--- config.mk ---
export PLATFORM = ihp-sg13g2
export DESIGN_NAME = keypad_scanner
export DESIGN_NICKNAME = d
export VERILOG_FILES = /design/src/rtl/keypad_scanner.sv
export SDC_FILE = /design/constraint.sdc
export NUM_CORES = 1
export LEC_CHECK = 0
export BUFFER_PORTS_ARGS = -buffer_cell sg13g2_buf_1
export CAP_MARGIN = 20
export CORE_MARGIN = 25
export CORE_UTILIZATION = 30
export CTS_CLUSTER_DIAMETER = 120
export DETAILED_ROUTE_END_ITERATION = 6
export SYNTH_ARGS = -nofsm -noshare
export SYNTH_HDL_FRONTEND = slang
export SYNTH_SLANG_ARGS = --single-unit
--- constraint.sdc ---
create_clock -name clk -period 1.63 [get_ports clk]
set_input_delay 0.326 -clock clk [delete_from_list [all_inputs] [get_ports clk]]
set_output_delay 0.326 -clock clk [all_outputs]
set_load 0.01 [all_outputs]
--- src/rtl/keypad_scanner.sv ---
// 4x4 keypad matrix scanner: walks an active-low column strobe, synchronizes the rows and
// emits one debounced key code per press/release pair.
module keypad_scanner #(
  parameter int SCAN_DIV     = 2000,
  parameter int DEBOUNCE_CNT = 50000
) (
  input  logic       clk,
  input  logic       rst,
  input  logic [3:0] row_in,
  output logic [3:0] col_out,
  output logic [3:0] key_code,
  output logic       key_valid,
  output logic       key_down
);

  typedef enum logic [1:0] {
    SCAN     = 2'd0,
    DEBOUNCE = 2'd1,
    HELD     = 2'd2,
    RELEASE  = 2'd3
  } state_e;

  localparam logic [15:0] DWELL_LAST = 16'(SCAN_DIV - 1);
  localparam logic [15:0] DEB_LAST   = 16'(DEBOUNCE_CNT - 1);

  state_e      state_q, state_d;
  logic [3:0]  sync1_q, row_s_q;
  logic [1:0]  col_idx_q, col_idx_d;
  logic [1:0]  row_idx_q, row_idx_d;
  logic [15:0] dwell_q, dwell_d;
  logic [15:0] deb_cnt_q, deb_cnt_d;
  logic [3:0]  key_code_q, key_code_d;
  logic        key_valid_q, key_valid_d;
  logic        key_down_q, key_down_d;

  logic [1:0]  first_low;
  logic        row_high;

  // Idle rows read high, so the synchronizer resets to "no key" rather than zero.
  always_ff @(posedge clk or posedge rst) begin
    if (rst) begin
      sync1_q <= 4'b1111;
      row_s_q <= 4'b1111;
    end else begin
      sync1_q <= row_in;
      row_s_q <= sync1_q;
    end
  end

  always_comb begin
    if (!row_s_q[0])      first_low = 2'd0;
    else if (!row_s_q[1]) first_low = 2'd1;
    else if (!row_s_q[2]) first_low = 2'd2;
    else                  first_low = 2'd3;
  end

  assign row_high = row_s_q[row_idx_q];

  // NOTE: every variable assigned in this block gets a default first, so no path can
  // leave one unassigned and infer a latch.
  always_comb begin
    state_d     = state_q;
    col_idx_d   = col_idx_q;
    row_idx_d   = row_idx_q;
    dwell_d     = dwell_q;
    deb_cnt_d   = deb_cnt_q;
    key_code_d  = key_code_q;
    key_valid_d = 1'b0;
    key_down_d  = key_down_q;

    case (state_q)
      SCAN: begin
        if (dwell_q == DWELL_LAST) begin
          dwell_d = '0;
          if (row_s_q == 4'b1111) begin
            col_idx_d = col_idx_q + 2'd1;
          end else begin
            row_idx_d = first_low;
            deb_cnt_d = '0;
            state_d   = DEBOUNCE;
          end
        end else begin
          dwell_d = dwell_q + 16'd1;
        end
      end

      DEBOUNCE: begin
        if (!row_high) begin
          if (deb_cnt_q == DEB_LAST) begin
            key_code_d  = {row_idx_q, col_idx_q};
            key_valid_d = 1'b1;
            key_down_d  = 1'b1;
            state_d     = HELD;
          end else begin
            deb_cnt_d = deb_cnt_q + 16'd1;
          end
        end else begin
          // A bounce during press debounce is dropped silently; move on to the next column.
          col_idx_d = col_idx_q + 2'd1;
          dwell_d   = '0;
          state_d   = SCAN;
        end
      end

      HELD: begin
        if (row_high) begin
          deb_cnt_d = '0;
          state_d   = RELEASE;
        end
      end

      RELEASE: begin
        if (row_high) begin
          if (deb_cnt_q == DEB_LAST) begin
            key_down_d = 1'b0;
            col_idx_d  = col_idx_q + 2'd1;
            dwell_d    = '0;
            state_d    = SCAN;
          end else begin
            deb_cnt_d = deb_cnt_q + 16'd1;
          end
        end else begin
          deb_cnt_d = '0;
        end
      end

      default: begin
        state_d = SCAN;
        dwell_d = '0;
      end
    endcase
  end

  // NOTE: sequential state uses non-blocking assignments only, so every flop samples the
  // pre-edge values regardless of statement order.
  always_ff @(posedge clk or posedge rst) begin
    if (rst) begin
      state_q     <= SCAN;
      col_idx_q   <= '0;
      row_idx_q   <= '0;
      dwell_q     <= '0;
      deb_cnt_q   <= '0;
      key_code_q  <= '0;
      key_valid_q <= 1'b0;
      key_down_q  <= 1'b0;
    end else begin
      state_q     <= state_d;
      col_idx_q   <= col_idx_d;
      row_idx_q   <= row_idx_d;
      dwell_q     <= dwell_d;
      deb_cnt_q   <= deb_cnt_d;
      key_code_q  <= key_code_d;
      key_valid_q <= key_valid_d;
      key_down_q  <= key_down_d;
    end
  end

  assign col_out   = ~(4'b0001 << col_idx_q);
  assign key_code  = key_code_q;
  assign key_valid = key_valid_q;
  assign key_down  = key_down_q;

endmodule
==> results.md, run 1 <==
* DRC viols at 0
* IO Pins at 16
* Largest net degree at the start of global routing at 9
* Setup TNS at 0 ns
* Most frequent CP cell: buf_1
* F_max at 688.2 MHz
* Yosys reg bits at 52
* Post-Synthesis Cells at 318
* Predominant post-synthesis flop cell: dfrbpq_1
* Fin. Hold Viols at 0
* GP Congestion at 0.4704
* FF-to-FF path depth at 7
* Post_cts resized at 0
* Post-synth design cell area at 5238 sq um
* Slew Viols, Final at 0
* Antenna Nets Post-Route at 0
* Simple-Gate Fraction of Synth Area at 27.05%
* Leading area contributor after synthesis: dfrbpq_1
* Die X at 182.1 microns
* Root buf cell: buf_4
* CP max stage delay at 0.23 ns
* Complex-gate fraction of the synthesized area at 12.47%
* GRT overflow at 0
* Final Cell Area at 5703 sq um
* Final wirelength at 8932 microns
* DR vias/cell at 6.609
* Most frequent cell after synthesis: dfrbpq_1
* Number of global-route vias before repair at 2567
* DR pass1 iterations at 4
* Routed wire per std cell at 23.57 microns
* First-pass GRT wire length at 15090 microns
* Largest family of logic cells by synthesized area: simple AND/OR/NAND/NOR gates
* RSZ-0062 raised after global routing: false
* Number of port buffers at 15
* Min cycle time layout at 1.453 ns
* Final setup fails at 0
* Synth-to-Final Area Change at 8.867%
* Worst-Skew Late Latency at 0.24 ns
* Worst-Margin Slew at 0.3007 ns
* CP max stage cell: mux4_1
* Vias at 2505
* Maximum vdd drop at 3423 uV
* XOR/XNOR share of the synthesized area at 0.8313%
* Sequential-to-total area share from yosys stat at 48.63%
* Netlist cell types at 33
* Share of layout cells above drive strength 1 at 4.485%
* Placed Area at 5541 sq um
* Slew margin rel. at 88.01%
* Delay-heaviest family, CP: multiplexers
* Initial antenna violation count at 0
* Bufs and invs on worst path at 2
* TritonCTS clock tree: done
* CP max FO at 8
* Post-synthesis mux area share at 5.923%
* Outcome: finished, final reports clean
* Hold path depth at 2
* Req. time, crit path at 1.73 ns
* Worst setup EP type: register
* DIE AREA at 33180 sq um
* Syn_nets at 324
* FF/Latch Area at 2547 sq um
* Synth top area share at 48.63%
* # clock sinks at 52
* Arrival @ worst endpoint at 1.56 ns
* Clk slew on worst S/H paths at 0.06 ns
* Synth top area cells: dfrbpq_1, mux2_1, o21ai_1
* Fillcell total at 1132
* DP HPWL at 7012 microns
* Core ar. at 16900 sq um
* CTS H-tree depth at 3
* Overall Global Routing Usage at 3.829%
* # diodes at 0
* Avg Synthesized Cell Area at 16.47 sq um
* Critical path startpoint category: register
* CTS max path bufs at 2
* Hold Path Class: in -> reg
* Leak pwr at 712.9 nW
* 1st-iter DRT viols at 167
* Crit-path cells: mux4_1 > buf_1 > mux2_1 > a21o_1 > buf_1 > and2_1 > o21ai_1
* Cell count along the critical path at 7
* Max Cap Viol at 0
* Multi-input logic area at 2424 sq um
* Final period util at 89.14%
* Row count at 34
* TAP cells at 0
* Max-fanout violation count at 0
* Commonest cells in the netlist: dfrbpq_1, o21ai_1, nand2_1
* Num CTS Buffers at 9
* Critical path class: reg -> reg
* Die Ht at 182.1 microns
* Worst Skew at 0.009009 ns
* Starting density of the core at 30.99%
* Final #Nets at 383
* Synth warn at 1
* Power density cells at 392.3 nW/um^2
kinds of logic (layout without fill, tap and decap cells):
kind of cell / Yosys count / after routing
and+or+nand+nor: 145 / 145
AOI/OAI and AO/OA: 66 / 66
DFF: 52 / 52
buffers and inverters: 36 / 97
muxes: 16 / 16
xor gates and xnor gates: 3 / 3
layout make-up:
class                      instances  share of cell area (%)
multi-input combinational        230                   42.51
inverter                          21                   2.004
timing repair buffer              63                   8.145
clock buffer                       9                   2.291
sequential                        52                   44.67
clock inverter                     4                  0.3818
worst register-to-register path: stages, from the launching register on:
cell	delay, ns
dfrbpq_1	0.21
mux4_1	0.23
buf_1	0.16
mux2_1	0.21
a21o_1	0.14
buf_1	0.16
and2_1	0.11
o21ai_1	0.11
stage by stage:
stage          instances  hold WS [ns]  utilization (%)  power, mW  worst slack [ns]
2_1_floorplan        318        0.1836                -      1.759            0.1860
3_3_place_gp         365        0.1849            32.78      1.773            0.2305
3_5_place_dp         365        0.1848            32.78      1.774            0.1644
4_1_cts              378        0.1785            33.68      2.253            0.1421
5_1_grt              379        0.1708            33.74      2.297           0.04614
6_report             379        0.1937            33.74      2.237            0.1770
report_power, final:
part           internal [mW]  total [mW]  switching, mW
Combinational         0.0116      0.0360         0.0243
Clock                  0.211       0.488          0.276
Sequential              1.71        1.71        0.00248
Total                   1.93        2.24          0.303
state kept, by name (all words and copies together) (netlist names):
register	cells
key_code	4
row_s_q	4
state_q	2
dwell_q	16
deb_cnt_q	16
col_idx_q	2
row_idx_q	2
sync1_q	4
key_valid	1
key_down	1
layer usage:
layer	track usage [%]	up-vias	wire, microns
Metal1	-	1305	-
Metal2	9.594	1155	4730
Metal3	6.099	45	3970
Metal4	0	0	231
Metal5	0	-	0
cell usage in the layout (no fill, tap or decap), types with 2 or more instances in the layout:
cell type	instances
buf_1	59
nand4_1	10
xor2_1	2
or4_1	4
nor3_1	21
nor2b_1	5
dfrbpq_1	52
buf_4	9
nor4_2	2
nand3_1	19
or2_1	6
mux2_1	15
and4_1	4
a21oi_1	20
a21o_1	8
and3_1	9
nor4_1	7
nand3b_1	5
inv_1	25
a22oi_1	5
o21ai_1	30
buf_2	4
and2_1	7
nor2_1	14
a221oi_1	2
or3_1	4
nand2b_1	5
nand2_1	22
path summary, 6_finish.rpt:
path,slack [ns],startpoint,to
min,0.19,row_in[0],sync1_q[0]
min reg2reg,0.20,sync1_q[1],row_s_q[1]
min in group asynchronous,0.43,rst,state_q[1]
max in group asynchronous,0.79,rst,col_idx_q[1]
max reg2reg,0.18,row_idx_q[0],deb_cnt_q[11]
max,0.18,row_idx_q[0],deb_cnt_q[11]
timing repair:
item / CTS / global route
hold endpoints to repair: 0 / 0
endpoints found under the setup margin: 0 / 4
hold buffers: 0 / 0
setup buffers: 0 / 1
Note: power is estimated with default switching activity, not from simulation.
==> run 2, diff against run 1 <==
==> constraint.sdc (replaced) <==
create_clock -name clk -period 1.8 [get_ports clk]
set_input_delay 0.36 -clock clk [delete_from_list [all_inputs] [get_ports clk]]
set_output_delay 0.36 -clock clk [all_outputs]
set_load 0.01 [all_outputs]
==> results.md, run 2 (synthesized netlist as in run 1, its figures left out) <==
* Outcome: finished, final reports clean
* CP max FO at 8 (unchanged)
* Core ar. at 16900 sq um (unchanged)
* Hold Path Class: reg -> reg
* # clock sinks at 52 (unchanged)
* DR vias/cell at 6.659 (+0.75%)
* F_max at 635.3 MHz (-7.7%)
* Slew margin rel. at 86.25% (-1.8 points)
* Commonest non-fill, non-tap cell in the layout: dfrbpq_1
* Sequential power share at 76.7% (about the same)
* Arrival @ worst endpoint at 1.69 ns (+0.13 ns)
* GP Congestion at 0.4706 (about the same)
* Worst-Margin Slew at 0.3449 ns (+0.04423 ns)
* TritonCTS clock tree: done
* Initial antenna violation count at 0 (unchanged)
* Post_cts resized at 0 (unchanged)
* GRT overflow at 0 (unchanged)
* Final #Nets at 368 (-3.9%)
* Root buf cell: buf_4
* Tot Pwr at 2.024 mW (-9.6%)
* Setup TNS at 0 ns (unchanged)
* Hold slack at 0.1919 ns (-0.001766 ns)
* Antenna Nets Post-Route at 0 (unchanged)
* RSZ-0062 raised after global routing: false
* DP HPWL at 6966 microns (-0.66%)
* Internal at 1.749 mW (-9.6%)
* Final Cell Area at 5588 sq um (-2.0%)
* Net Switching at 0.2741 mW (-9.6%)
* Leak pwr at 725.2 nW (+1.7%)
* DR pass1 iterations at 4 (unchanged)
* Req. time, crit path at 1.91 ns (+0.18 ns)
* Max Cap Viol at 0 (unchanged)
* Final wirelength at 9063 microns (+1.5%)
* Post-CTS setup buffers at 0 (unchanged)
* Net Sw Frac at 13.54% (about the same)
* Min cycle time layout at 1.574 ns (+0.1209 ns)
* DRC viols at 0 (unchanged)
* Worst-Skew Late Latency at 0.24 ns (about the same)
* First-pass GRT wire length at 14850 microns (-1.6%)
* Vias at 2424 (-3.2%)
* Share of layout cells above drive strength 1 at 3.846% (-0.64 points)
* Num CTS Buffers at 9 (unchanged)
* # diodes at 0 (unchanged)
* Power density cells at 362.1 nW/um^2 (-7.7%)
* Die X at 182.1 microns (unchanged)
* Starting density of the core at 30.99% (unchanged)
* Clk slew on worst S/H paths at 0.05 ns (about the same)
* Synth-to-Final Area Change at 6.685%
* Critical path startpoint category: register
* Fin. Hold Viols at 0 (unchanged)
* 1st-iter DRT viols at 112 (-33%)
* CTS H-tree depth at 3 (unchanged)
* Pre-CTS setup slack at 0.2311 ns (+0.06675 ns)
* Final period util at 87.44% (-1.7 points)
* Number of port buffers at 15 (unchanged)
* Number of global-route vias before repair at 2436 (-5.1%)
* Maximum vdd drop at 3723 uV (+8.8%)
* Die Ht at 182.1 microns (unchanged)
* Power share of the clock group at 21.8% (about the same)
* Worst setup EP type: register
* Largest registers: deb_cnt_q x16, dwell_q x16
* Placed Area at 5436 sq um (-1.9%)
* DIE AREA at 33180 sq um (unchanged)
* Routed wire per std cell at 24.90 microns (+5.6%)
* Largest net degree at the start of global routing at 9 (unchanged)
* Overall Global Routing Usage at 3.852% (+0.024 points)
* Combinational Power Share at 1.5% (about the same)
* Final WS setup at 0.2261 ns (+0.04910 ns)
* CTS max path bufs at 2 (unchanged)
* Commonest cells after routing, fill and taps aside: dfrbpq_1, buf_1, o21ai_1
* Critical path class: reg -> reg
* Final setup fails at 0 (unchanged)
* Row count at 34 (unchanged)
* Slew Viols, Final at 0 (unchanged)
* Worst Skew at 0.005504 ns (-0.003505 ns)
* Hold_buf cts at 0 (unchanged)
* Max-fanout violation count at 0 (unchanged)
* TAP cells at 0 (unchanged)
* IO Pins at 16 (unchanged)
[run 2: power by group through the flow]
stage	combinational, mW	clock, mW	sequential [mW]
after floorplan	0.0184	0	1.57
after global placement	0.0305	0	1.57
after detailed placement	0.0309	0	1.57
after CTS	0.0312	0.463	1.55
after global routing	0.0346	0.507	1.55
final	0.0306	0.442	1.55
[run 2: area by class of cell]
type,count,area [sq um]
clock inverter,4,21.77
sequential,52,2547
fill,1108,11310
inverter,21,114.3
multi-input combinational,230,2424
timing repair buffer,48,350.2
clock buffer,9,130.6
[run 2: worst max-delay path: stages, from the launching register on]
cell and delay, ns:
dfrbpq_1 0.22, mux4_1 0.32, buf_1 0.17, mux2_1 0.18
a21o_1 0.17, buf_1 0.19, nand4_1 0.14, o21ai_1 0.05
[run 2: metrics by stage]
step,util (%),instances
after floorplan,-,318
after global placement,32.16,351
after detailed placement,32.16,351
after CTS,33.06,364
after global routing,33.06,364
final,33.06,364
[run 2: layer usage]
metal,track usage [%],vias to the layer above,routed length (microns)
Metal1,-,1276,-
Metal2,9.862,1103,4959
Metal3,5.975,42,3860
Metal4,0,3,217
Metal5,0,-,25
[run 2: path summary, 6_finish.rpt]
kind                       slack [ns]       endpoint         start  cells after the start
setup / recovery                 0.23  deb_cnt_q[11]  row_idx_q[0]                      7
hold / removal                   0.19     row_s_q[2]    sync1_q[2]                      0
setup reg to reg                 0.23  deb_cnt_q[11]  row_idx_q[0]                      7
hold reg to reg                  0.19     row_s_q[2]    sync1_q[2]                      0
max in group asynchronous        0.88   deb_cnt_q[5]           rst                      4
min in group asynchronous        0.46       key_down           rst                      2
==> run 3, diff against run 2 <==
--- a/config.mk
+++ b/config.mk
@@ -5,12 +5,12 @@
 export SDC_FILE = /design/constraint.sdc
 export NUM_CORES = 1
 export LEC_CHECK = 0
-export BUFFER_PORTS_ARGS = -buffer_cell sg13g2_buf_1
-export CAP_MARGIN = 20
+export CAP_MARGIN = 0
 export CORE_MARGIN = 25
 export CORE_UTILIZATION = 30
 export CTS_CLUSTER_DIAMETER = 120
 export DETAILED_ROUTE_END_ITERATION = 6
+export DONT_BUFFER_PORTS = 1
 export SYNTH_ARGS = -nofsm -noshare
 export SYNTH_HDL_FRONTEND = slang
 export SYNTH_SLANG_ARGS = --single-unit
==> results.md, run 3 (synthesized netlist as in run 1, its figures left out) <==
* Outcome: finished, final reports clean
* Final period util at 88.29% (+0.85 points)
* CP max FO at 8 (unchanged)
* Req. time, crit path at 1.91 ns (about the same)
* Max Cap Viol at 0 (unchanged)
* Pre-CTS setup slack at 0.2439 ns (+0.01278 ns)
* Die X at 182.1 microns (unchanged)
* CTS H-tree depth at 3 (unchanged)
* Root buf cell: buf_4
* Worst setup EP type: register
* Share of layout cells above drive strength 1 at 4.286% (+0.44 points)
* DIE AREA at 33180 sq um (unchanged)
* CTS max path bufs at 2 (unchanged)
* Final wirelength at 9179 microns (+1.3%)
* IO Pins at 16 (unchanged)
* DR pass1 iterations at 4 (unchanged)
* Num CTS Buffers at 9 (unchanged)
* Commonest non-fill, non-tap cell in the layout: dfrbpq_1
* Final Cell Area at 5489 sq um (-1.8%)
* Starting density of the core at 30.99% (unchanged)
* Vias at 2424 (unchanged)
* Reg-to-reg slack, setup at 0.21 ns (-0.02 ns)
* Overall Global Routing Usage at 3.867% (+0.015 points)
* First-pass GRT wire length at 15100 microns (+1.6%)
* Largest net degree at the start of global routing at 9 (unchanged)
* RSZ-0062 raised after global routing: false
* Max-fanout violation count at 0 (unchanged)
* DP HPWL at 7005 microns (+0.56%)
* Largest registers: deb_cnt_q x16, dwell_q x16
* GRT overflow at 0 (unchanged)
* Post-CTS setup buffers at 0 (unchanged)
* Power density cells at 367.3 nW/um^2 (+1.4%)
* Critical path class: reg -> reg
* Arrival @ worst endpoint at 1.70 ns (about the same)
* GP Congestion at 0.4754 (+1.0%)
* # diodes at 0 (unchanged)
* Worst-Margin Slew at 0.3590 ns (+0.01412 ns)
* Fillcell total at 1101 (-0.63%)
* Commonest cells after routing, fill and taps aside: dfrbpq_1, buf_1, o21ai_1
* TritonCTS clock tree: done
* TAP cells at 0 (unchanged)
* Placed Area at 5336 sq um (-1.8%)
* Clk slew on worst S/H paths at 0.05 ns (about the same)
* Worst reg2reg startpoint: row_idx_q[0]
* # clock sinks at 52 (unchanged)
* Number of global-route vias before repair at 2435 (-0.041%)
* Worst-Skew Late Latency at 0.23 ns (about the same)
* DR vias/cell at 6.926 (+4.0%)
* Final WS setup at 0.2108 ns (-0.01529 ns)
* CP startpoint: row_idx_q[0]
* Critical path startpoint category: register
* Fin. Hold Viols at 0 (unchanged)
* Routed wire per std cell at 26.23 microns (+5.3%)
* Setup TNS at 0 ns (unchanged)
* Antenna Nets Post-Route at 0 (unchanged)
* Leak pwr at 731.6 nW (+0.88%)
* F_max at 629.2 MHz (-0.96%)
* Slew margin rel. at 85.68% (-0.56 points)
* 1st-iter DRT viols at 127 (+13%)
* Post_cts resized at 0 (unchanged)
* Tot Pwr at 2.016 mW (-0.37%)
* Hold_sp: row_in[1]
* Hold_buf cts at 0 (unchanged)
* Hold Path Class: in -> reg
* Min cycle time layout at 1.589 ns (+0.01529 ns)
* FF/Latch Area at 2547 sq um (unchanged)
* Worst Skew at 0.004984 ns (-0.0005192 ns)
* Final #Nets at 354 (-3.8%)
* Maximum vdd drop at 3035 uV (-18%)
* Core ar. at 16900 sq um (unchanged)
* Synth-to-Final Area Change at 4.780%
* Row count at 34 (unchanged)
* Slew Viols, Final at 0 (unchanged)
* Final setup fails at 0 (unchanged)
* Initial antenna violation count at 0 (unchanged)
* Die Ht at 182.1 microns (unchanged)
* Number of port buffers at 0 (-15)
* Multi-input logic area at 2424 sq um (unchanged)
* DRC viols at 0 (unchanged)
## run 3: changes by cell type in the layout (fill, tap and decap cells not counted)
cell,previous run,this run
buf_1,47,32
buf_2,1,2
## run 3: final cells by class
| class | count | area share (%) |
|---|---|---|
| Clock inverter | 4 | 0.3967 |
| Sequential cell | 52 | 46.41 |
| Timing Repair Buffer | 34 | 4.562 |
| Inverter | 21 | 2.083 |
| Clock buffer | 9 | 2.380 |
| Multi-Input combinational cell | 230 | 44.17 |
## run 3: worst max-delay path: stages (launching register included)
cell and delay [ns]:
dfrbpq_1 0.23, mux4_1 0.34, buf_1 0.15, mux2_1 0.18, a21o_1 0.17, buf_1 0.19, nand4_1 0.15, o21ai_1 0.06
## run 3: path summary, 6_finish.rpt
check,end,cells after the start
worst max-delay path,deb_cnt_q[12],7
worst min-delay path,sync1_q[1],1
worst max register to register,deb_cnt_q[12],7
worst min register to register,row_s_q[3],0
max in group asynchronous,deb_cnt_q[6],3
min in group asynchronous,deb_cnt_q[2],1
## run 3: through the flow
| stage | std cells | util (%) | hold WS (ns) |
|---|---|---|---|
| 2_1_floorplan | 318 | - | 0.1836 |
| 3_3_place_gp | 337 | 31.57 | 0.1840 |
| 3_5_place_dp | 337 | 31.57 | 0.1842 |
| 4_1_cts | 350 | 32.47 | 0.1552 |
| 5_1_grt | 350 | 32.47 | 0.1398 |
| 6_report | 350 | 32.47 | 0.1724 |
## run 3: routing by layer
metal	wire length [microns]	up-vias	GRT usage, %	part of all wire, %
Metal2	4780	1109	9.594	52
Metal3	4024	70	6.234	44
Metal4	374	0	0	4.1
Metal1	-	1245	-	-
Metal5	0	-	0	0
## run 3: report_power, final
| part | switching [mW] | total [mW] | internal, mW |
|---|---|---|---|
| combinational | 0.0220 | 0.0296 | 0.00761 |
| sequential | 0.00237 | 1.55 | 1.55 |
| clock | 0.243 | 0.434 | 0.191 |
